File: config.mk
export PLATFORM = ihp-sg13g2
export DESIGN_NAME = reg4_scan_seq_flat
export DESIGN_NICKNAME = d
export VERILOG_FILES = /design/src/rtl/reg4_scan_seq_if.sv /design/src/rtl/reg4_scan_seq.sv /design/src/flat_wrapper.sv
export SDC_FILE = /design/constraint.sdc
export NUM_CORES = 1
export LEC_CHECK = 0
export BUFFER_PORTS_ARGS = -buffer_cell sg13g2_buf_2
export CORE_MARGIN = 25
export CORE_UTILIZATION = 55
export CTS_CLUSTER_DIAMETER = 200
export CTS_CLUSTER_SIZE = 7
export DETAILED_ROUTE_END_ITERATION = 8
export GPL_TIMING_DRIVEN = 1
export PLACE_DENSITY_LB_ADDON = 0.2
export SYNTH_ARGS = -nofsm -noshare
export SYNTH_HDL_FRONTEND = slang
export SYNTH_SLANG_ARGS = --single-unit
File: constraint.sdc
create_clock -name i_clk -period 4.77 [get_ports i_clk]
set_clock_uncertainty 0.05 [all_clocks]
set_input_delay 0.2385 -clock i_clk [delete_from_list [all_inputs] [get_ports i_clk]]
set_output_delay 0.2385 -clock i_clk [all_outputs]
set_load 0.02 [all_outputs]
File: src/rtl/reg4_scan_seq_if.sv
// Bus bundle for reg4_scan_seq: slot write port, scan commands and the
// mux-facing outputs. Optional i_mask exists only with REG4_SCAN_MASK_EN.
interface reg4_scan_seq_if #(
    parameter int unsigned WIDTH = 16
);
    logic             i_wr_en;
    logic [1:0]       i_wr_addr;
    logic [WIDTH-1:0] i_wr_data;
    logic             i_start;
    logic             i_stop;
`ifdef REG4_SCAN_MASK_EN
    logic [3:0]       i_mask;
`endif
    logic [WIDTH-1:0] o_data_0;
    logic [WIDTH-1:0] o_data_1;
    logic [WIDTH-1:0] o_data_2;
    logic [WIDTH-1:0] o_data_3;
    logic [1:0]       o_ctrl;
    logic             o_busy;
    logic             o_wrap;

`ifdef REG4_SCAN_MASK_EN
    modport master (
        output i_wr_en, i_wr_addr, i_wr_data, i_start, i_stop, i_mask,
        input  o_data_0, o_data_1, o_data_2, o_data_3, o_ctrl, o_busy, o_wrap
    );
    modport slave (
        input  i_wr_en, i_wr_addr, i_wr_data, i_start, i_stop, i_mask,
        output o_data_0, o_data_1, o_data_2, o_data_3, o_ctrl, o_busy, o_wrap
    );
`else
    modport master (
        output i_wr_en, i_wr_addr, i_wr_data, i_start, i_stop,
        input  o_data_0, o_data_1, o_data_2, o_data_3, o_ctrl, o_busy, o_wrap
    );
    modport slave (
        input  i_wr_en, i_wr_addr, i_wr_data, i_start, i_stop,
        output o_data_0, o_data_1, o_data_2, o_data_3, o_ctrl, o_busy, o_wrap
    );
`endif
endinterface

File: src/rtl/reg4_scan_seq.sv
// reg4_scan_seq: four slot registers feeding a registered 4:1 mux plus a
// timed round-robin select scanner (DWELL cycles per slot).
// Optional slot skipping is enabled by defining REG4_SCAN_MASK_EN.
module reg4_scan_seq #(
    parameter int unsigned WIDTH = 16,
    parameter int unsigned DWELL = 4
) (
    input  logic              i_clk,
    input  logic              i_rst,
    reg4_scan_seq_if.slave    bus
);
    localparam int unsigned CNT_W = 8;
    localparam logic [CNT_W-1:0] LAST_CNT = CNT_W'(DWELL - 1);

    typedef enum logic [1:0] {
        S_IDLE     = 2'd0,
        S_SCAN     = 2'd1,
        S_STOPPING = 2'd2
    } state_t;

    state_t           r_state;
    state_t           w_state_nx;
    logic [CNT_W-1:0] r_cnt;
    logic [CNT_W-1:0] w_cnt_nx;
    logic [1:0]       r_ctrl;
    logic [1:0]       w_ctrl_nx;
    logic             r_wrap;
    logic             w_wrap_nx;
    logic             r_busy;
    logic             w_busy_nx;
    logic             w_last;
    logic [1:0]       w_adv_ctrl;
    logic             w_adv_wrap;
    logic [1:0]       w_entry_ctrl;
    logic [WIDTH-1:0] r_data_0;
    logic [WIDTH-1:0] r_data_1;
    logic [WIDTH-1:0] r_data_2;
    logic [WIDTH-1:0] r_data_3;

`ifdef REG4_SCAN_MASK_EN
    // First unmasked slot strictly after cur in circular order; cur if none.
    function automatic logic [1:0] f_next_slot(input logic [1:0] cur, input logic [3:0] mask);
        logic [1:0] res;
        logic [1:0] idx;
        res = cur;
        for (int k = 4; k >= 1; k--) begin
            idx = cur + 2'(k);
            if (!mask[idx]) res = idx;
        end
        return res;
    endfunction

    // Lowest unmasked slot; 0 when everything is masked.
    function automatic logic [1:0] f_first_slot(input logic [3:0] mask);
        logic [1:0] res;
        res = 2'd0;
        for (int k = 3; k >= 0; k--) begin
            if (!mask[k]) res = 2'(k);
        end
        return res;
    endfunction

    // Masked advance: hold and no wrap when all slots are skipped.
    always_comb begin
        w_adv_ctrl   = f_next_slot(r_ctrl, bus.i_mask);
        w_adv_wrap   = !(&bus.i_mask) && (w_adv_ctrl <= r_ctrl);
        w_entry_ctrl = f_first_slot(bus.i_mask);
    end
`else
    // Plain round robin 0,1,2,3.
    always_comb begin
        w_adv_ctrl   = r_ctrl + 2'd1;
        w_adv_wrap   = (r_ctrl == 2'd3);
        w_entry_ctrl = 2'd0;
    end
`endif

    // Slot registers, writable in every scan state.
    always_ff @(posedge i_clk or posedge i_rst) begin
        if (i_rst) begin
            r_data_0 <= '0;
            r_data_1 <= '0;
            r_data_2 <= '0;
            r_data_3 <= '0;
        end else if (bus.i_wr_en) begin
            case (bus.i_wr_addr)
                2'd0:    r_data_0 <= bus.i_wr_data;
                2'd1:    r_data_1 <= bus.i_wr_data;
                2'd2:    r_data_2 <= bus.i_wr_data;
                default: r_data_3 <= bus.i_wr_data;
            endcase
        end
    end

    // Scanner state, dwell counter and registered outputs.
    always_ff @(posedge i_clk or posedge i_rst) begin
        if (i_rst) begin
            r_state <= S_IDLE;
            r_cnt   <= '0;
            r_ctrl  <= 2'd0;
            r_wrap  <= 1'b0;
            r_busy  <= 1'b0;
        end else begin
            r_state <= w_state_nx;
            r_cnt   <= w_cnt_nx;
            r_ctrl  <= w_ctrl_nx;
            r_wrap  <= w_wrap_nx;
            r_busy  <= w_busy_nx;
        end
    end

    // Next-state logic; a stop on the last dwell cycle exits without advancing.
    always_comb begin
        w_state_nx = r_state;
        w_cnt_nx   = r_cnt;
        w_ctrl_nx  = r_ctrl;
        w_wrap_nx  = 1'b0;
        w_last     = (r_cnt == LAST_CNT);

        case (r_state)
            S_IDLE: begin
                w_cnt_nx  = '0;
                w_ctrl_nx = 2'd0;
                if (bus.i_start && !bus.i_stop) begin
                    w_state_nx = S_SCAN;
                    w_ctrl_nx  = w_entry_ctrl;
                end
            end
            S_SCAN: begin
                if (w_last) begin
                    w_cnt_nx = '0;
                    if (bus.i_stop) begin
                        w_state_nx = S_IDLE;
                        w_ctrl_nx  = 2'd0;
                    end else begin
                        w_ctrl_nx = w_adv_ctrl;
                        w_wrap_nx = w_adv_wrap;
                    end
                end else begin
                    w_cnt_nx = r_cnt + CNT_W'(1);
                    if (bus.i_stop) w_state_nx = S_STOPPING;
                end
            end
            S_STOPPING: begin
                if (w_last) begin
                    w_state_nx = S_IDLE;
                    w_cnt_nx   = '0;
                    w_ctrl_nx  = 2'd0;
                end else begin
                    w_cnt_nx = r_cnt + CNT_W'(1);
                end
            end
            default: begin
                w_state_nx = S_IDLE;
                w_cnt_nx   = '0;
                w_ctrl_nx  = 2'd0;
            end
        endcase

        w_busy_nx = (w_state_nx != S_IDLE);
    end

    assign bus.o_data_0 = r_data_0;
    assign bus.o_data_1 = r_data_1;
    assign bus.o_data_2 = r_data_2;
    assign bus.o_data_3 = r_data_3;
    assign bus.o_ctrl   = r_ctrl;
    assign bus.o_busy   = r_busy;
    assign bus.o_wrap   = r_wrap;
endmodule

File: src/flat_wrapper.sv
// flat-port wrapper written by rule: the top's interface ports become plain ports
module reg4_scan_seq_flat 
#(
    parameter int unsigned WIDTH = 16,
    parameter int unsigned DWELL = 4
)
  (i_clk, i_rst, bus_i_wr_en, bus_i_wr_addr, bus_i_wr_data, bus_i_start, bus_i_stop, bus_o_data_0, bus_o_data_1, bus_o_data_2, bus_o_data_3, bus_o_ctrl, bus_o_busy, bus_o_wrap);
  reg4_scan_seq_if #(.WIDTH(WIDTH)) bus_i ();
  input  logic i_clk;
  input  logic i_rst;
  input wire logic [$bits(bus_i.i_wr_en)-1:0] bus_i_wr_en;
  input wire logic [$bits(bus_i.i_wr_addr)-1:0] bus_i_wr_addr;
  input wire logic [$bits(bus_i.i_wr_data)-1:0] bus_i_wr_data;
  input wire logic [$bits(bus_i.i_start)-1:0] bus_i_start;
  input wire logic [$bits(bus_i.i_stop)-1:0] bus_i_stop;
  output wire logic [$bits(bus_i.o_data_0)-1:0] bus_o_data_0;
  output wire logic [$bits(bus_i.o_data_1)-1:0] bus_o_data_1;
  output wire logic [$bits(bus_i.o_data_2)-1:0] bus_o_data_2;
  output wire logic [$bits(bus_i.o_data_3)-1:0] bus_o_data_3;
  output wire logic [$bits(bus_i.o_ctrl)-1:0] bus_o_ctrl;
  output wire logic [$bits(bus_i.o_busy)-1:0] bus_o_busy;
  output wire logic [$bits(bus_i.o_wrap)-1:0] bus_o_wrap;
  assign bus_i.i_wr_en = bus_i_wr_en;
  assign bus_i.i_wr_addr = bus_i_wr_addr;
  assign bus_i.i_wr_data = bus_i_wr_data;
  assign bus_i.i_start = bus_i_start;
  assign bus_i.i_stop = bus_i_stop;
  assign bus_o_data_0 = bus_i.o_data_0;
  assign bus_o_data_1 = bus_i.o_data_1;
  assign bus_o_data_2 = bus_i.o_data_2;
  assign bus_o_data_3 = bus_i.o_data_3;
  assign bus_o_ctrl = bus_i.o_ctrl;
  assign bus_o_busy = bus_i.o_busy;
  assign bus_o_wrap = bus_i.o_wrap;
  reg4_scan_seq #(.WIDTH(WIDTH), .DWELL(DWELL)) u_core (.i_clk(i_clk), .i_rst(i_rst), .bus(bus_i));
endmodule
File: ihp-sg13g2_excerpts/config.mk
# Excerpt of ihp-sg13g2/config.mk
# A value set with ?= is a default, which the design's own settings replace.
export DONT_USE_CELLS += \
sg13g2_lgcp_1 \
sg13g2_sighold \
sg13g2_slgcp_1 \
sg13g2_dfrbp_2
export CORE_MARGIN ?= 17.5
export PLACE_DENSITY ?= 0.65
export MIN_ROUTING_LAYER    ?= Metal2
export MAX_ROUTING_LAYER    ?= Metal5
File: ihp-sg13g2_excerpts/tech.lef
# Excerpt of ihp-sg13g2/lef/sg13g2_tech.lef
LAYER Metal1
  TYPE ROUTING ;
  DIRECTION HORIZONTAL ;
  PITCH 0.42 ;
  WIDTH 0.16 ;
END Metal1
LAYER Metal2
  TYPE ROUTING ;
  DIRECTION VERTICAL ;
  PITCH 0.48 ;
  WIDTH 0.20 ;
END Metal2
LAYER Metal3
  TYPE ROUTING ;
  DIRECTION HORIZONTAL ;
  PITCH 0.42 ;
  WIDTH 0.20 ;
END Metal3
LAYER Metal4
  TYPE ROUTING ;
  DIRECTION VERTICAL ;
  PITCH 0.48 ;
  WIDTH 0.20 ;
END Metal4
LAYER Metal5
  TYPE ROUTING ;
  DIRECTION HORIZONTAL ;
  PITCH 0.42 ;
  WIDTH 0.20 ;
END Metal5
# Excerpt of ihp-sg13g2/lef/sg13g2_stdcell.lef
SITE CoreSite
  CLASS CORE ;
  SIZE 0.48 BY 3.78 ;
END CoreSite
File: ihp-sg13g2_excerpts/setRC.tcl
# Excerpt of ihp-sg13g2/setRC.tcl
# kohm/um and pF/um, for estimates until the routed wires are extracted.
set_layer_rc -layer Metal2 -resistance 2.53519E-03 -capacitance 1.69121E-04
set_layer_rc -layer Metal3 -resistance 1.54329E-03 -capacitance 1.82832E-04
set_layer_rc -layer Metal4 -resistance 6.31424E-04 -capacitance 1.66454E-04
set_layer_rc -layer Metal5 -resistance 6.84051E-04 -capacitance 8.57431E-05
set_wire_rc -signal -resistance 2.07259E-03 -capacitance 1.73072E-04
set_wire_rc -clock -resistance 2.48603E-03 -capacitance 1.44812E-04
File: ihp-sg13g2_excerpts/cells.lib
/* Parts of the Liberty data used for synthesis and timing (excerpt, values as in the source). It
   holds, for a selection of cell families, the type with the most instances after synthesis of run
   1. Some cells of the worst setup path after layout of run 1 are included. Delay tables are given
   for some arcs of that path, cut to the rows and columns near its slews and loads. Where several
   tables fit an arc's edges, the slowest sets its delay; tables that set no delay on this path are
   left out. Other cells, attributes and tables are omitted. */
/* ihp-sg13g2/lib/sg13g2_stdcell_typ_1p20V_25C.lib */
library (sg13g2_stdcell_typ_1p20V_25C) {
  delay_model : table_lookup;
  capacitive_load_unit (1,pf);
  leakage_power_unit : "1pW";
  time_unit : "1ns";
  voltage_unit : "1V";
  nom_temperature : 25;
  nom_voltage : 1.2;
  operating_conditions (sg13g2_stdcell_typ_1p20V_25C) {
    process : 1;
    temperature : 25;
    voltage : 1.2;
  }
  lu_table_template (TIMING_DELAY_7x7ds1) {
    variable_1 : input_net_transition;
    variable_2 : total_output_net_capacitance;
  }
  cell (sg13g2_dfrbpq_1) {
    area : 48.9888;
    cell_leakage_power : 510.516;
    pin (Q) {
      direction : "output";
      function : "IQ";
      timing () {
        related_pin : "CLK";
        timing_sense : non_unate;
        timing_type : rising_edge;
        cell_fall (TIMING_DELAY_7x7ds1) {
          index_1 ("0.0186, 0.0966");
          index_2 ("0.001, 0.0234");
          values ( \
            "0.154285, 0.209118", \
            "0.191894, 0.246853" \
          );
        }
      }
    }
    pin (CLK) {
      direction : "input";
      capacitance : 0.00276968;
      rise_capacitance : 0.00296935;
      fall_capacitance : 0.00253673;
    }
    pin (D) {
      direction : "input";
      capacitance : 0.00141962;
      rise_capacitance : 0.00140953;
      fall_capacitance : 0.00142972;
    }
    pin (RESET_B) {
      direction : "input";
      capacitance : 0.00508666;
      rise_capacitance : 0.00509659;
      fall_capacitance : 0.00507838;
    }
    ff (IQ,IQN) {
      clear : "RESET_B'";
      clocked_on : "CLK";
      next_state : "D";
    }
  }
  cell (sg13g2_mux2_1) {
    area : 18.144;
    cell_leakage_power : 246.339;
    pin (X) {
      direction : "output";
      function : "(!S*A0)+(S*A1)";
      timing () {
        related_pin : "S";
        timing_sense : negative_unate;
        timing_type : combinational;
        when : "(A0 * !A1)";
        cell_fall (TIMING_DELAY_7x7ds1) {
          index_1 ("0.0186, 0.0966, 0.174");
          index_2 ("0.001, 0.0234, 0.039");
          values ( \
            "0.138607, 0.204684, 0.240811", \
            "0.171992, 0.237997, 0.274246", \
            "0.193266, 0.259153, 0.295551" \
          );
        }
      }
    }
    pin (A0) {
      direction : "input";
      capacitance : 0.00278055;
      rise_capacitance : 0.00282301;
      fall_capacitance : 0.00273808;
    }
    pin (A1) {
      direction : "input";
      capacitance : 0.00288461;
      rise_capacitance : 0.0029269;
      fall_capacitance : 0.00284232;
    }
    pin (S) {
      direction : "input";
      capacitance : 0.00505031;
      rise_capacitance : 0.00509659;
      fall_capacitance : 0.00500403;
    }
  }
  cell (sg13g2_nor2_1) {
    area : 7.2576;
    cell_leakage_power : 82.9235;
    pin (Y) {
      direction : "output";
      function : "!(A+B)";
    }
    pin (A) {
      direction : "input";
      capacitance : 0.00304068;
      rise_capacitance : 0.00301218;
      fall_capacitance : 0.00306918;
    }
    pin (B) {
      direction : "input";
      capacitance : 0.00291906;
      rise_capacitance : 0.00299277;
      fall_capacitance : 0.00284534;
    }
  }
  cell (sg13g2_nor4_2) {
    area : 21.7728;
    pin (Y) {
      direction : "output";
      function : "!(A+B+C+D)";
      timing () {
        related_pin : "C";
        timing_sense : negative_unate;
        timing_type : combinational;
        cell_rise (TIMING_DELAY_7x7ds1) {
          index_1 ("0.0186, 0.0966");
          index_2 ("0.001, 0.0468");
          values ( \
            "0.0914896, 0.366506", \
            "0.115165, 0.392629" \
          );
        }
      }
    }
    pin (A) {
      direction : "input";
      capacitance : 0.00575888;
      rise_capacitance : 0.00569235;
      fall_capacitance : 0.0058254;
    }
    pin (B) {
      direction : "input";
      capacitance : 0.00571716;
      rise_capacitance : 0.00569981;
      fall_capacitance : 0.0057345;
    }
    pin (C) {
      direction : "input";
      capacitance : 0.00567206;
      rise_capacitance : 0.00570015;
      fall_capacitance : 0.00564397;
    }
    pin (D) {
      direction : "input";
      capacitance : 0.00553397;
      rise_capacitance : 0.00571868;
      fall_capacitance : 0.00534926;
    }
  }
  cell (sg13g2_or2_2) {
    area : 10.8864;
    pin (X) {
      direction : "output";
      function : "(A+B)";
      timing () {
        related_pin : "A";
        timing_sense : positive_unate;
        timing_type : combinational;
        cell_rise (TIMING_DELAY_7x7ds1) {
          index_1 ("0.0966, 0.174, 0.3294, 0.6408");
          index_2 ("0.001, 0.0468");
          values ( \
            "0.108122, 0.1805", \
            "0.136502, 0.211023", \
            "0.177926, 0.256542", \
            "0.236795, 0.324088" \
          );
        }
      }
    }
    pin (A) {
      direction : "input";
      capacitance : 0.00245609;
      rise_capacitance : 0.00244437;
      fall_capacitance : 0.00246782;
    }
    pin (B) {
      direction : "input";
      capacitance : 0.00228363;
      rise_capacitance : 0.00233603;
      fall_capacitance : 0.00223122;
    }
  }
  cell (sg13g2_or4_1) {
    area : 14.5152;
    pin (X) {
      direction : "output";
      function : "(A+B+C+D)";
      timing () {
        related_pin : "B";
        timing_sense : positive_unate;
        timing_type : combinational;
        cell_fall (TIMING_DELAY_7x7ds1) {
          index_1 ("0.0186, 0.0966");
          index_2 ("0.001, 0.0234, 0.039");
          values ( \
            "0.181325, 0.268258, 0.309495", \
            "0.207851, 0.294941, 0.336359" \
          );
        }
      }
    }
    pin (A) {
      direction : "input";
      capacitance : 0.00258785;
      rise_capacitance : 0.00260102;
      fall_capacitance : 0.00257468;
    }
    pin (B) {
      direction : "input";
      capacitance : 0.00249715;
      rise_capacitance : 0.00253225;
      fall_capacitance : 0.00246206;
    }
    pin (C) {
      direction : "input";
      capacitance : 0.00246439;
      rise_capacitance : 0.00251537;
      fall_capacitance : 0.00241342;
    }
    pin (D) {
      direction : "input";
      capacitance : 0.00238229;
      rise_capacitance : 0.00248657;
      fall_capacitance : 0.00227801;
    }
  }
}
## The excerpt's cells in the synthesized netlist of run 1

Instances and area:

| cell | count | area of all instances (um^2) |
|---|---|---|
| dfrbpq_1 | 78 | 3821.1 |
| mux2_1 | 65 | 1179.4 |
| nor2_1 | 11 | 79.8 |
| nor4_2 | 1 | 21.8 |
| or4_1 | 1 | 14.5 |
| or2_2 | 1 | 10.9 |
| other types (18) | 39 | 431.8 |
| all cells | 196 | 5559.3 |

## Cell delays on the worst setup path of the routed design of run 1

With extracted wires. A load is pins plus wire; the timer also models wire resistance, so a delay can differ from the table's value at that load.

- Kind: register to register
- Launch clock arrival: 0.3289 ns

Arc by arc:

| cell | timing arc | edges | wire delay to the input (ns) | input slew (ns) | output load (pF) | cell delay (ns) |
|---|---|---|---|---|---|---|
| dfrbpq_1 | CLK to Q | rise to fall | 0.0000 | 0.0338 | 0.0226 | 0.2143 |
| or4_1 | B to X | fall to fall | 0.0004 | 0.0766 | 0.0072 | 0.2253 |
| nor4_2 | C to Y | fall to rise | 0.0001 | 0.0537 | 0.0194 | 0.2128 |
| or2_2 | A to X | rise to rise | 0.0003 | 0.2172 | 0.0139 | 0.1692 |
| mux2_1 | S to X | rise to fall | 0.0001 | 0.0473 | 0.0021 | 0.1541 |

- Arrival time: 1.3055 ns
- Required time: 4.9334 ns
- Slack: 3.6279 ns

==> impl_summary.log, run 1 <==
INFO  metric status = finished with violations
INFO  metric violations = fanout limit
INFO  metric drt_pass1_iterations = 4
INFO  metric worst_ep_arrival_time = 1.31 ns
INFO  metric cts_root_buf = buf_4
INFO  metric mostFrequentLayoutCell = buf_2
INFO  metric grt_start_max_net_pins = 17
INFO  metric worst_r2r_end = u_core.bus.o_ctrl[0]
INFO  metric hold_path_class = input pin to register
INFO  metric layout-drive-gt1-share = 0.348
INFO  metric rows = 26
INFO  metric worst_ep_required_time = 4.93 ns
INFO  metric tritoncts = done
INFO  metric gp_congestion = 0.544
INFO  metric dieWidth = 151 um
INFO  metric vdd_drop_max = 2.30 mV
INFO  metric postRouteAntennaNets = 0
INFO  metric end_kind = register
INFO  metric nets = 342
INFO  metric chipHeight = 151 um
INFO  metric vias_in_the_first_global_route = 2127
INFO  metric cts_made_buffers = 17
INFO  metric via_count = 1887
INFO  metric die-area = 0.0227 mm2
INFO  metric placedInstanceArea = 0.00643 mm2
INFO  metric cts_buffer_depth = 2
INFO  metric worstRegToRegCells = 4
INFO  metric synth_nets = 219
INFO  metric post_synth_inst_count = 196
INFO  metric antenna_cells = 0
INFO  metric boundaryPins = 91
INFO  metric hold_path.startpoint = bus_i_start
INFO  metric coreArea = 0.00981 mm2
INFO  metric worstMarginPinSlew = 0.290 ns
INFO  metric routed_wl_metal4 = 56 um
INFO  metric drv.max_cap_violation_count = 0
INFO  metric finalHoldViolations = 0
INFO  metric rsz0062_at_grt = no
INFO  metric drc = 0
INFO  metric timing.setup.tns = 0 ns
INFO  metric shortest_period_the_worst_path_allows = 1.14 ns
INFO  metric place.port_buffers = 90
INFO  metric first_iter_violations = 134
INFO  metric critPathLaunchType = register
INFO  metric yosysWarningCount = 1
INFO  metric syn-mean-instance-area = 28.4 um2
INFO  metric timing.critical_path.fanout_max = 5
INFO  metric min_delay_worst_endpoint = u_core.r_state[0]
INFO  metric postSynthRegisterBits = 78
INFO  metric place.detailed.hpwl = 8190 um
INFO  metric power.leakage = 239 nW
INFO  metric hold_worst_slack = 0.0486 ns
INFO  metric start_util = 0.567
INFO  metric well_tap_count = 0
INFO  metric cts_max_level = 4
INFO  metric post_drt_wl_per_cell = 32.6 um
INFO  metric metal3RoutedLength = 4800 um
INFO  metric via_per_inst = 5.92
INFO  metric drt-metal2-wl = 5540 um
INFO  metric place_worst_setup_slack = 3.48 ns
INFO  metric total_chip_power = 1.78 mW
INFO  metric power_density_over_cell_area = 259 mW/mm2
INFO  metric synth_cell_types = 24
INFO  metric nFillCells = 424
INFO  metric most_used_cells_in_the_layout_excluding_fill_and_tap_cells = buf_2 (90), dfrbpq_1 (78), mux2_1 (65)
INFO  metric hold_path_depth = 3
INFO  metric finalCritPeriodShare = 0.239
INFO  metric max_freq = 0.876 GHz
INFO  metric gr-total-overflow = 0
INFO  metric grt_pass1_wl = 15500 um
INFO  metric syn2layout_area_growth = 23.2%
INFO  metric post_synth_instance_area = 0.00556 mm2
INFO  metric drv_fanout = 1
INFO  metric path_class = register to register
INFO  metric final-setup-viol-count = 0
INFO  metric clkSinkCount = 78
INFO  metric insertion_delay = 0.33 ns
INFO  metric maxSlewViolCount = 0
INFO  metric antenna_found_initial = 0
INFO  metric gr-usage-all-layers = 0.0649
INFO  metric worst_r2r_startpoint = u_core.r_cnt[4]
INFO  metric detail_route.wirelength = 10400 um
INFO  metric worst_setup_hold_path_clk_slew = 0.03 ns
INFO  metric worst_case_setup_margin_in_the_final_layout = 3.63 ns
INFO  metric rrSetupSlack = 3.63 ns
INFO  metric max_slew_margin = 0.884
INFO  metric yosysSeqAreaShare = 0.687
INFO  metric layout.cell_area.non_filler = 0.00685 mm2
[per-stage QoR]
stage	cells	util
2_1_floorplan	196	-
3_3_place_gp	299	0.656
3_5_place_dp	299	0.656
4_1_cts	319	0.698
5_1_grt	319	0.698
6_report	319	0.698
[how the worst max path moves through the flow]
stage / startpoint / to
after CTS: u_core.r_cnt[4] / u_core.bus.o_ctrl[0]
final: u_core.r_cnt[4] / u_core.bus.o_ctrl[0]
after floorplan: i_rst / u_core.bus.o_busy
after detailed placement: i_rst / u_core.bus.o_data_0[4]
after global routing: u_core.r_cnt[4] / u_core.bus.o_ctrl[0]
after global placement: i_rst / u_core.bus.o_data_0[4]
[state kept, by name, summed over array words and instances, names as in the netlist]
name,flops
u_core.bus.o_wrap,1
u_core.bus.o_busy,1
u_core.bus.o_data_2,16
u_core.bus.o_data_1,16
u_core.r_cnt,8
u_core.bus.o_data_3,16
u_core.bus.o_ctrl,2
u_core.r_state,2
u_core.bus.o_data_0,16
[report_power, final]
group	switching (mW)	internal, mW
Sequential	0.0475	1.04
Clock	0.160	0.254
Combinational	0.147	0.132
Total	0.354	1.42
[final cells by class]
type | instances | area, um2 | share of cell area
repair buffers | 111 | 978 | 0.143
inverters | 4 | 21.8 | 0.00318
clock inverters | 2 | 10.9 | 0.00159
multi-input cells | 107 | 1630 | 0.238
clock buffers | 17 | 392 | 0.0572
flip-flops and latches | 78 | 3820 | 0.558
[worst max-delay path: stages (launching register included)]
cell and delay [ns]:
dfrbpq_1 0.21, or4_1 0.23, nor4_2 0.21, or2_2 0.17, mux2_1 0.15
[cell families (layout without fill, tap and decap cells)]
family	count (synthesis)	after routing	synth area share
mux	65	65	0.212
simple gates	33	33	0.0587
buf+inv	11	134	0.0199
xor+xnor	7	7	0.0183
compound gates	2	2	0.00358
flops	78	78	0.687
[layer usage]
layer / part of all wire / up-vias / GRT usage
Metal3: 0.46 / 12 / 0.106
Metal2: 0.53 / 877 / 0.160
Metal5: 0 / - / 0
Metal4: 0.0054 / 0 / 0
Metal1: - / 998 / -
[cells in the mapped netlist, drive strengths merged]
master / number / area, um2
xor2: 5 / 72.6
a21oi: 1 / 9.07
nor2: 11 / 79.8
dfrbpq: 78 / 3820
xnor2: 2 / 29.0
nor4: 1 / 21.8
or4: 1 / 14.5
mux2: 65 / 1180
or2: 2 / 20.0
buf: 7 / 88.9
nand3b: 1 / 12.7
and4: 2 / 29.0
nand2: 2 / 14.5
nand2b: 2 / 18.1
inv: 4 / 21.8
and2: 1 / 9.07
nand3: 5 / 45.4
nand4: 1 / 10.9
nor3: 4 / 50.8
a22oi: 1 / 10.8
[repair_timing]
item,in CTS,in global routing
endpoints found under the hold margin,1,0
hold buffers,1,0
setup buffers,0,0
gates resized for setup,0,0
No activity file was read; power rests on OpenSTA's default activity.
==> inputs of run 2 (changes only) <==
--- a/config.mk
+++ b/config.mk
@@ -7,7 +7,7 @@
 export LEC_CHECK = 0
 export BUFFER_PORTS_ARGS = -buffer_cell sg13g2_buf_2
 export CORE_MARGIN = 25
-export CORE_UTILIZATION = 55
+export CORE_UTILIZATION = 52
 export CTS_CLUSTER_DIAMETER = 200
 export CTS_CLUSTER_SIZE = 7
 export DETAILED_ROUTE_END_ITERATION = 8
==> constraint.sdc (replaced) <==
create_clock -name i_clk -period 1.1 [get_ports i_clk]
set_clock_uncertainty 0.05 [all_clocks]
set_input_delay 0.055 -clock i_clk [delete_from_list [all_inputs] [get_ports i_clk]]
set_output_delay 0.055 -clock i_clk [all_outputs]
set_load 0.02 [all_outputs]
==> impl_summary.log, run 2 (synthesis gave the netlist of run 1 again) <==
INFO  metric shortest_period_the_worst_path_allows = 1.03 ns
INFO  metric antenna_cells = 0
INFO  metric timing.critical_path.fanout_max = 4
INFO  metric worst_ep_arrival_time = 1.19 ns
INFO  metric worst_setup_hold_path_clk_slew = 0.03 ns
INFO  metric end_kind = register
INFO  metric tritoncts = done
INFO  metric via_count = 1962
INFO  metric cp_num_buf_inv = 1
INFO  metric layout-drive-gt1-share = 0.340
INFO  metric post_drt_wl_per_cell = 30.5 um
INFO  metric drc = 0
INFO  metric power.leakage = 238 nW
INFO  metric rsz0062_at_grt = no
INFO  metric max_stage_delay = 0.42 ns
INFO  metric most_used_cells_in_the_layout_excluding_fill_and_tap_cells = buf_2 (92), dfrbpq_1 (78), mux2_1 (65)
INFO  metric finalCritPeriodShare = 0.935
INFO  metric nets = 373
INFO  metric hold_worst_slack = 0.0249 ns
INFO  metric mostFrequentLayoutCell = buf_2
INFO  metric final-setup-viol-count = 0
INFO  metric max_freq = 0.973 GHz
INFO  metric worst_r2r_startpoint = u_core.r_state[0]
INFO  metric drv_fanout = 1
INFO  metric maxSlewViolCount = 0
INFO  metric first_iter_violations = 108
INFO  metric max_slew_margin = 0.884
INFO  metric place.detailed.hpwl = 8130 um
INFO  metric hold_path.startpoint = bus_i_wr_en
INFO  metric gp_congestion = 0.548
INFO  metric nFillCells = 402
INFO  metric boundaryPins = 91
INFO  metric detail_route.wirelength = 10700 um
INFO  metric vias_in_the_first_global_route = 2229
INFO  metric finalHoldViolations = 0
INFO  metric drv.max_cap_violation_count = 0
INFO  metric critPathLaunchType = register
INFO  metric path_class = register to register
INFO  metric crit_chain = nor2_1, nor3_1, dlygate4sd3_1, or2_1
INFO  metric rows = 26
INFO  metric timing.setup.tns = 0 ns
INFO  metric vdd_drop_max = 10.5 mV
INFO  metric status = finished with violations
INFO  metric syn2layout_area_growth = 31.6%
INFO  metric place.port_buffers = 90
INFO  metric power_density_over_cell_area = 1060 mW/mm2
INFO  metric sequential_cell_area = 0.00382 mm2
INFO  metric worst_ep_required_time = 1.27 ns
INFO  metric grt_pass1_wl = 16000 um
INFO  metric cts_root_buf = buf_4
INFO  metric multi_input_comb_area = 0.00163 mm2
INFO  metric grt_start_max_net_pins = 17
INFO  metric clkSinkCount = 78
INFO  metric coreArea = 0.0101 mm2
INFO  metric start_util = 0.551
INFO  metric gr-total-overflow = 0
INFO  metric total_chip_power = 7.78 mW
INFO  metric worstMarginPinSlew = 0.290 ns
INFO  metric cts_made_buffers = 17
INFO  metric well_tap_count = 0
INFO  metric chipHeight = 153 um
INFO  metric violations = fanout limit
INFO  metric antenna_found_initial = 0
INFO  metric postRouteAntennaNets = 0
INFO  metric start_point_of_the_critical_path = u_core.r_state[0]
INFO  metric insertion_delay = 0.33 ns
INFO  metric cts_buffer_depth = 2
INFO  metric cts_max_level = 4
INFO  metric die-area = 0.0235 mm2
INFO  metric drt_pass1_iterations = 4
INFO  metric crit_slowest_cell = dlygate4sd3_1
INFO  metric gr-usage-all-layers = 0.0633
INFO  metric hold_path_class = input pin to register
INFO  metric via_per_inst = 5.61
INFO  metric timing.critical_path.max_delay_family = buffers and inverters
INFO  metric dieWidth = 153 um
## run 2: cell type report
class	count	area share
clock buffer	17	0.0536
sequential	78	0.522
inverter	4	0.00322
clock inverter	2	0.00149
timing repair buffer	142	0.197
multi-input combinational	107	0.222
## run 2: path summary, 6_finish.rpt
| check | endpoint | slack (ns) | cells past startpoint |
|---|---|---|---|
| min in group asynchronous | u_core.bus.o_data_3[12] | 0.30 | 3 |
| worst max-delay path | u_core.bus.o_busy | 0.07 | 4 |
| worst max register to register | u_core.bus.o_busy | 0.07 | 4 |
| worst min register to register | u_core.bus.o_data_3[8] | 0.26 | 1 |
| worst min-delay path | u_core.bus.o_data_0[0] | 0.02 | 4 |
| max in group asynchronous | u_core.bus.o_data_1[6] | 0.32 | 5 |
## run 2: repair_timing
action	CTS	global route
setup endpoints to repair	0	1
endpoints found under the hold margin	71	0
hold buffers	21	0
gates resized for setup	0	1
setup buffers	0	0
## run 2: through the flow
| step | area [um2] | util | instances | setup WS (ns) |
|---|---|---|---|---|
| 6_report | 7320 | 0.725 | 350 | 0.0718 |
| 3_3_place_gp | 6570 | 0.651 | 310 | 0.102 |
| 5_1_grt | 7320 | 0.725 | 350 | 0.00673 |
| 2_1_floorplan | 5560 | - | 196 | 0.0725 |
| 4_1_cts | 7320 | 0.725 | 350 | 0.0775 |
| 3_5_place_dp | 6570 | 0.651 | 310 | 0.0709 |
## run 2: worst register-to-register path, stage delays in order, from the launching register on
cell and delay (ns):
dfrbpq_1 0.21, nor2_1 0.05, nor3_1 0.10, dlygate4sd3_1 0.42, or2_1 0.08
## run 2: power by group
| part | switching [mW] | internal, mW |
|---|---|---|
| registers | 0.200 | 4.49 |
| clock network | 0.686 | 1.10 |
| logic | 0.660 | 0.639 |
## run 2: per-layer routing
metal   GRT usage  up-vias  wire length [um]
Metal1          -     1061                 -
Metal2      0.157      891              5820
Metal5          0        -                 0
Metal3      0.102       10              4840
Metal4          0        0                28
==> inputs of run 3 (changes only) <==
--- a/config.mk
+++ b/config.mk
@@ -5,11 +5,11 @@
 export SDC_FILE = /design/constraint.sdc
 export NUM_CORES = 1
 export LEC_CHECK = 0
+export ABC_AREA = 1
 export BUFFER_PORTS_ARGS = -buffer_cell sg13g2_buf_2
 export CORE_MARGIN = 25
 export CORE_UTILIZATION = 52
 export CTS_CLUSTER_DIAMETER = 200
-export CTS_CLUSTER_SIZE = 7
 export DETAILED_ROUTE_END_ITERATION = 8
 export GPL_TIMING_DRIVEN = 1
 export PLACE_DENSITY_LB_ADDON = 0.2
==> constraint.sdc (replaced) <==
create_clock -name i_clk -period 1 [get_ports i_clk]
set_clock_uncertainty 0.05 [all_clocks]
set_input_delay 0.05 -clock i_clk [delete_from_list [all_inputs] [get_ports i_clk]]
set_output_delay 0.05 -clock i_clk [all_outputs]
set_load 0.02 [all_outputs]
==> impl_summary.log, run 3 <==
INFO  metric status = finished with violations
INFO  metric violations = fanout limit
INFO  metric clkSinkCount = 78
INFO  metric boundaryPins = 91
INFO  metric synth_xor_area_frac = 0.00262
INFO  metric synth.mux.area_fraction = 0
INFO  metric end_kind = register
INFO  metric pwr-share-comb = 0.154
INFO  metric critPathLaunchType = register
INFO  metric drt_pass1_iterations = 6
INFO  metric gr-usage-all-layers = 0.0689
INFO  metric synth_compound_gate_area_share = 0.116
INFO  metric drv.max_cap_violation_count = 0
INFO  metric syn-mean-instance-area = 18.8 um2
INFO  metric first_iter_violations = 164
INFO  metric coreArea = 0.0101 mm2
INFO  metric drv_fanout = 1
INFO  metric path_class = register to register
INFO  metric placedInstanceArea = 0.00664 mm2
INFO  metric well_tap_count = 0
INFO  metric synth_nets = 318
INFO  metric vias_in_the_first_global_route = 2598
INFO  metric power.leakage = 224 nW
INFO  metric place.port_buffers = 90
INFO  metric layout-drive-gt1-share = 0.275
INFO  metric metal4_usage = 0
INFO  metric insertion_delay = 0.33 ns
INFO  metric drt-metal2-wl = 6730 um
INFO  metric antenna_found_initial = 0
INFO  metric synth_comb_area_leader = simple AND/OR/NAND/NOR gates
INFO  metric cts_made_buffers = 17
INFO  metric post_synth_instance_area = 0.00554 mm2
INFO  metric postRouteAntennaNets = 0
INFO  metric tritoncts = done
INFO  metric worst_ep_arrival_time = 1.13 ns
INFO  metric switching_share = 0.207
INFO  metric p_clk_frac = 0.238
INFO  metric shortest_period_the_worst_path_allows = 0.979 ns
INFO  metric worst_case_setup_margin_in_the_final_layout = 0.0208 ns
INFO  metric syn2layout_area_growth = 33.8%
INFO  metric total_chip_power = 8.32 mW
INFO  metric postSynthRegisterBits = 78
INFO  metric power_density_over_cell_area = 1120 mW/mm2
INFO  metric final_core_area_utilization = 0.735
INFO  metric start_point_of_the_critical_path = u_core.r_cnt[1]
INFO  metric dieWidth = 153 um
INFO  metric grt_pass1_wl = 18000 um
INFO  metric top_usage_layer = Metal2
INFO  metric metal3RoutedLength = 4820 um
INFO  metric layout.cell_area.non_filler = 0.00742 mm2
INFO  metric crit_slowest_cell = dfrbpq_1
INFO  metric timing.setup.tns = 0 ns
INFO  metric yosys_most_used_dff = dfrbpq_1
INFO  metric hold_path_class = input pin to asynchronous set/reset pin
INFO  metric maxSlewViolCount = 0
INFO  metric max_freq = 1.02 GHz
INFO  metric synth_most_common_cell = dfrbpq_1
INFO  metric grt_start_max_net_pins = 17
INFO  metric share_seq_of_total_power = 0.608
INFO  metric top_cells_by_area_in_the_synthesized_netlist = dfrbpq_1 (69%), o21ai_1 (11%), nand2_1 (9.4%)
INFO  metric netlist.top_cell.by_area = dfrbpq_1
INFO  metric post-place-cells = 415
INFO  metric place.detailed.hpwl = 9200 um
INFO  metric gr-total-overflow = 0
INFO  metric synth-simple-area-share = 0.147
INFO  metric nFillCells = 439
INFO  metric p_sw = 1.73 mW
INFO  metric cts_root_buf = buf_4
INFO  metric most_used_cells_in_the_layout_excluding_fill_and_tap_cells = buf_2 (99), dfrbpq_1 (77), nand2_1 (72)
INFO  metric worstMarginPinSlew = 0.209 ns
INFO  metric routed_wl_metal4 = 270 um
INFO  metric via_count = 2562
INFO  metric stdcell_count = 459
INFO  metric chipHeight = 153 um
INFO  metric crit_chain = nand3_1, nor3_2, buf_2, buf_2, o21ai_1, nor2_1
INFO  metric worst_r2r_startpoint = u_core.r_cnt[1]
INFO  metric final-setup-viol-count = 0
INFO  metric cts_buffer_depth = 2
INFO  metric internal-power = 6.59 mW
INFO  metric synth.cells.most_frequent = dfrbpq_1 (78), nand2_1 (72), o21ai_1 (67)
INFO  metric grt_util_metal3 = 0.104
INFO  metric hold_worst_slack = 0.00751 ns
INFO  metric place_worst_setup_slack = -0.133 ns
INFO  metric synth_cell_types = 19
INFO  metric max_stage_delay = 0.19 ns
INFO  metric max_slew_margin = 0.917
INFO  metric synth_top_cell_area_share = 0.689
INFO  metric start_util = 0.549
INFO  metric yosysWarningCount = 1
INFO  metric antenna_cells = 0
INFO  metric worst_setup_hold_path_clk_slew = 0.03 ns
INFO  metric gp_congestion = 0.539
INFO  metric die-area = 0.0235 mm2
INFO  metric mostFrequentLayoutCell = buf_2
INFO  metric finalHoldViolations = 0
INFO  metric post_drt_wl_per_cell = 25.8 um
INFO  metric drc = 0
INFO  metric cell_repeated_most_along_the_worst_path = buf_2
INFO  metric rows = 26
INFO  metric yosysSeqAreaShare = 0.689
INFO  metric detail_route.wirelength = 11800 um
INFO  metric cts_max_level = 4
INFO  metric vdd_drop_max = 10.1 mV
INFO  metric nets = 482
INFO  metric post_synth_inst_count = 295
INFO  metric finalCritPeriodShare = 0.979
INFO  metric worst_ep_required_time = 1.15 ns
INFO  metric via_per_inst = 5.58
INFO  metric gr-usage-metal2 = 0.181
INFO  metric timing.critical_path.fanout_max = 3
==> run 3: changes by cell type in the layout (fill, tap and decap cells not counted), sizes merged, moves of 3 or more <==
cell	before	now
nand2	2	73
o21ai	0	67
mux2	65	0
inv	6	28
buf	138	155
xor2	5	0
nor2	11	15
nor2b	0	3
==> run 3: power by group through the flow <==
stage	clock network, mW	logic [mW]	registers [mW]
after global placement	0	1.21	5.08
final	1.98	1.28	5.06
after floorplan	0	0.399	5.32
after detailed placement	0	1.25	5.09
after CTS	2.00	1.30	5.06
after global routing	2.12	1.42	5.10
==> run 3: layout make-up <==
type,count,area [um2],share of cell area
sequential,78,3820,0.515
inverter,26,143,0.0193
multi-input combinational,177,1480,0.199
clock buffer,17,392,0.0528
timing repair buffer,159,1570,0.212
clock inverter,2,10.9,0.00147
==> run 3: kinds of logic after synthesis <==
logic type | after synthesis
xor+xnor | 1
simple gates | 105
compound gates | 71
buf+inv | 40
flops | 78
==> run 3: critical path, delay by kind of cell (launching register included) <==
kind | cells | cell delay, ns
and+or+nand+nor | 3 | 0.35
DFF | 1 | 0.19
buffers and inverters | 2 | 0.19
AOI/OAI and AO/OA | 1 | 0.06
==> run 3: per-layer routing <==
metal,part of all wire,vias to the layer above
Metal5,0,-
Metal4,0.023,0
Metal3,0.41,56
Metal2,0.57,1158
Metal1,-,1348
==> run 3: what timing repair did <==
item | 4_1_cts | 5_1_grt
setup buffers | 2 | 2
pin swaps | 2 | 2
hold buffers | 21 | 0
endpoints found under the setup margin | 1 | 5
endpoints found under the hold margin | 72 | 0
gates resized for setup | 0 | 2
==> run 3: path summary, 6_finish.rpt <==
kind	endpoint	slack (ns)	cells after the start
hold / removal	u_core.bus.o_data_0[10]	0.008	3
max in group asynchronous	u_core.bus.o_data_3[11]	0.28	6
min in group i_clk	u_core.bus.o_data_2[7]	0.01	4
hold reg to reg	u_core.r_cnt[0]	0.22	1
setup / recovery	u_core.r_cnt[5]	0.02	6
setup reg to reg	u_core.r_cnt[5]	0.02	6
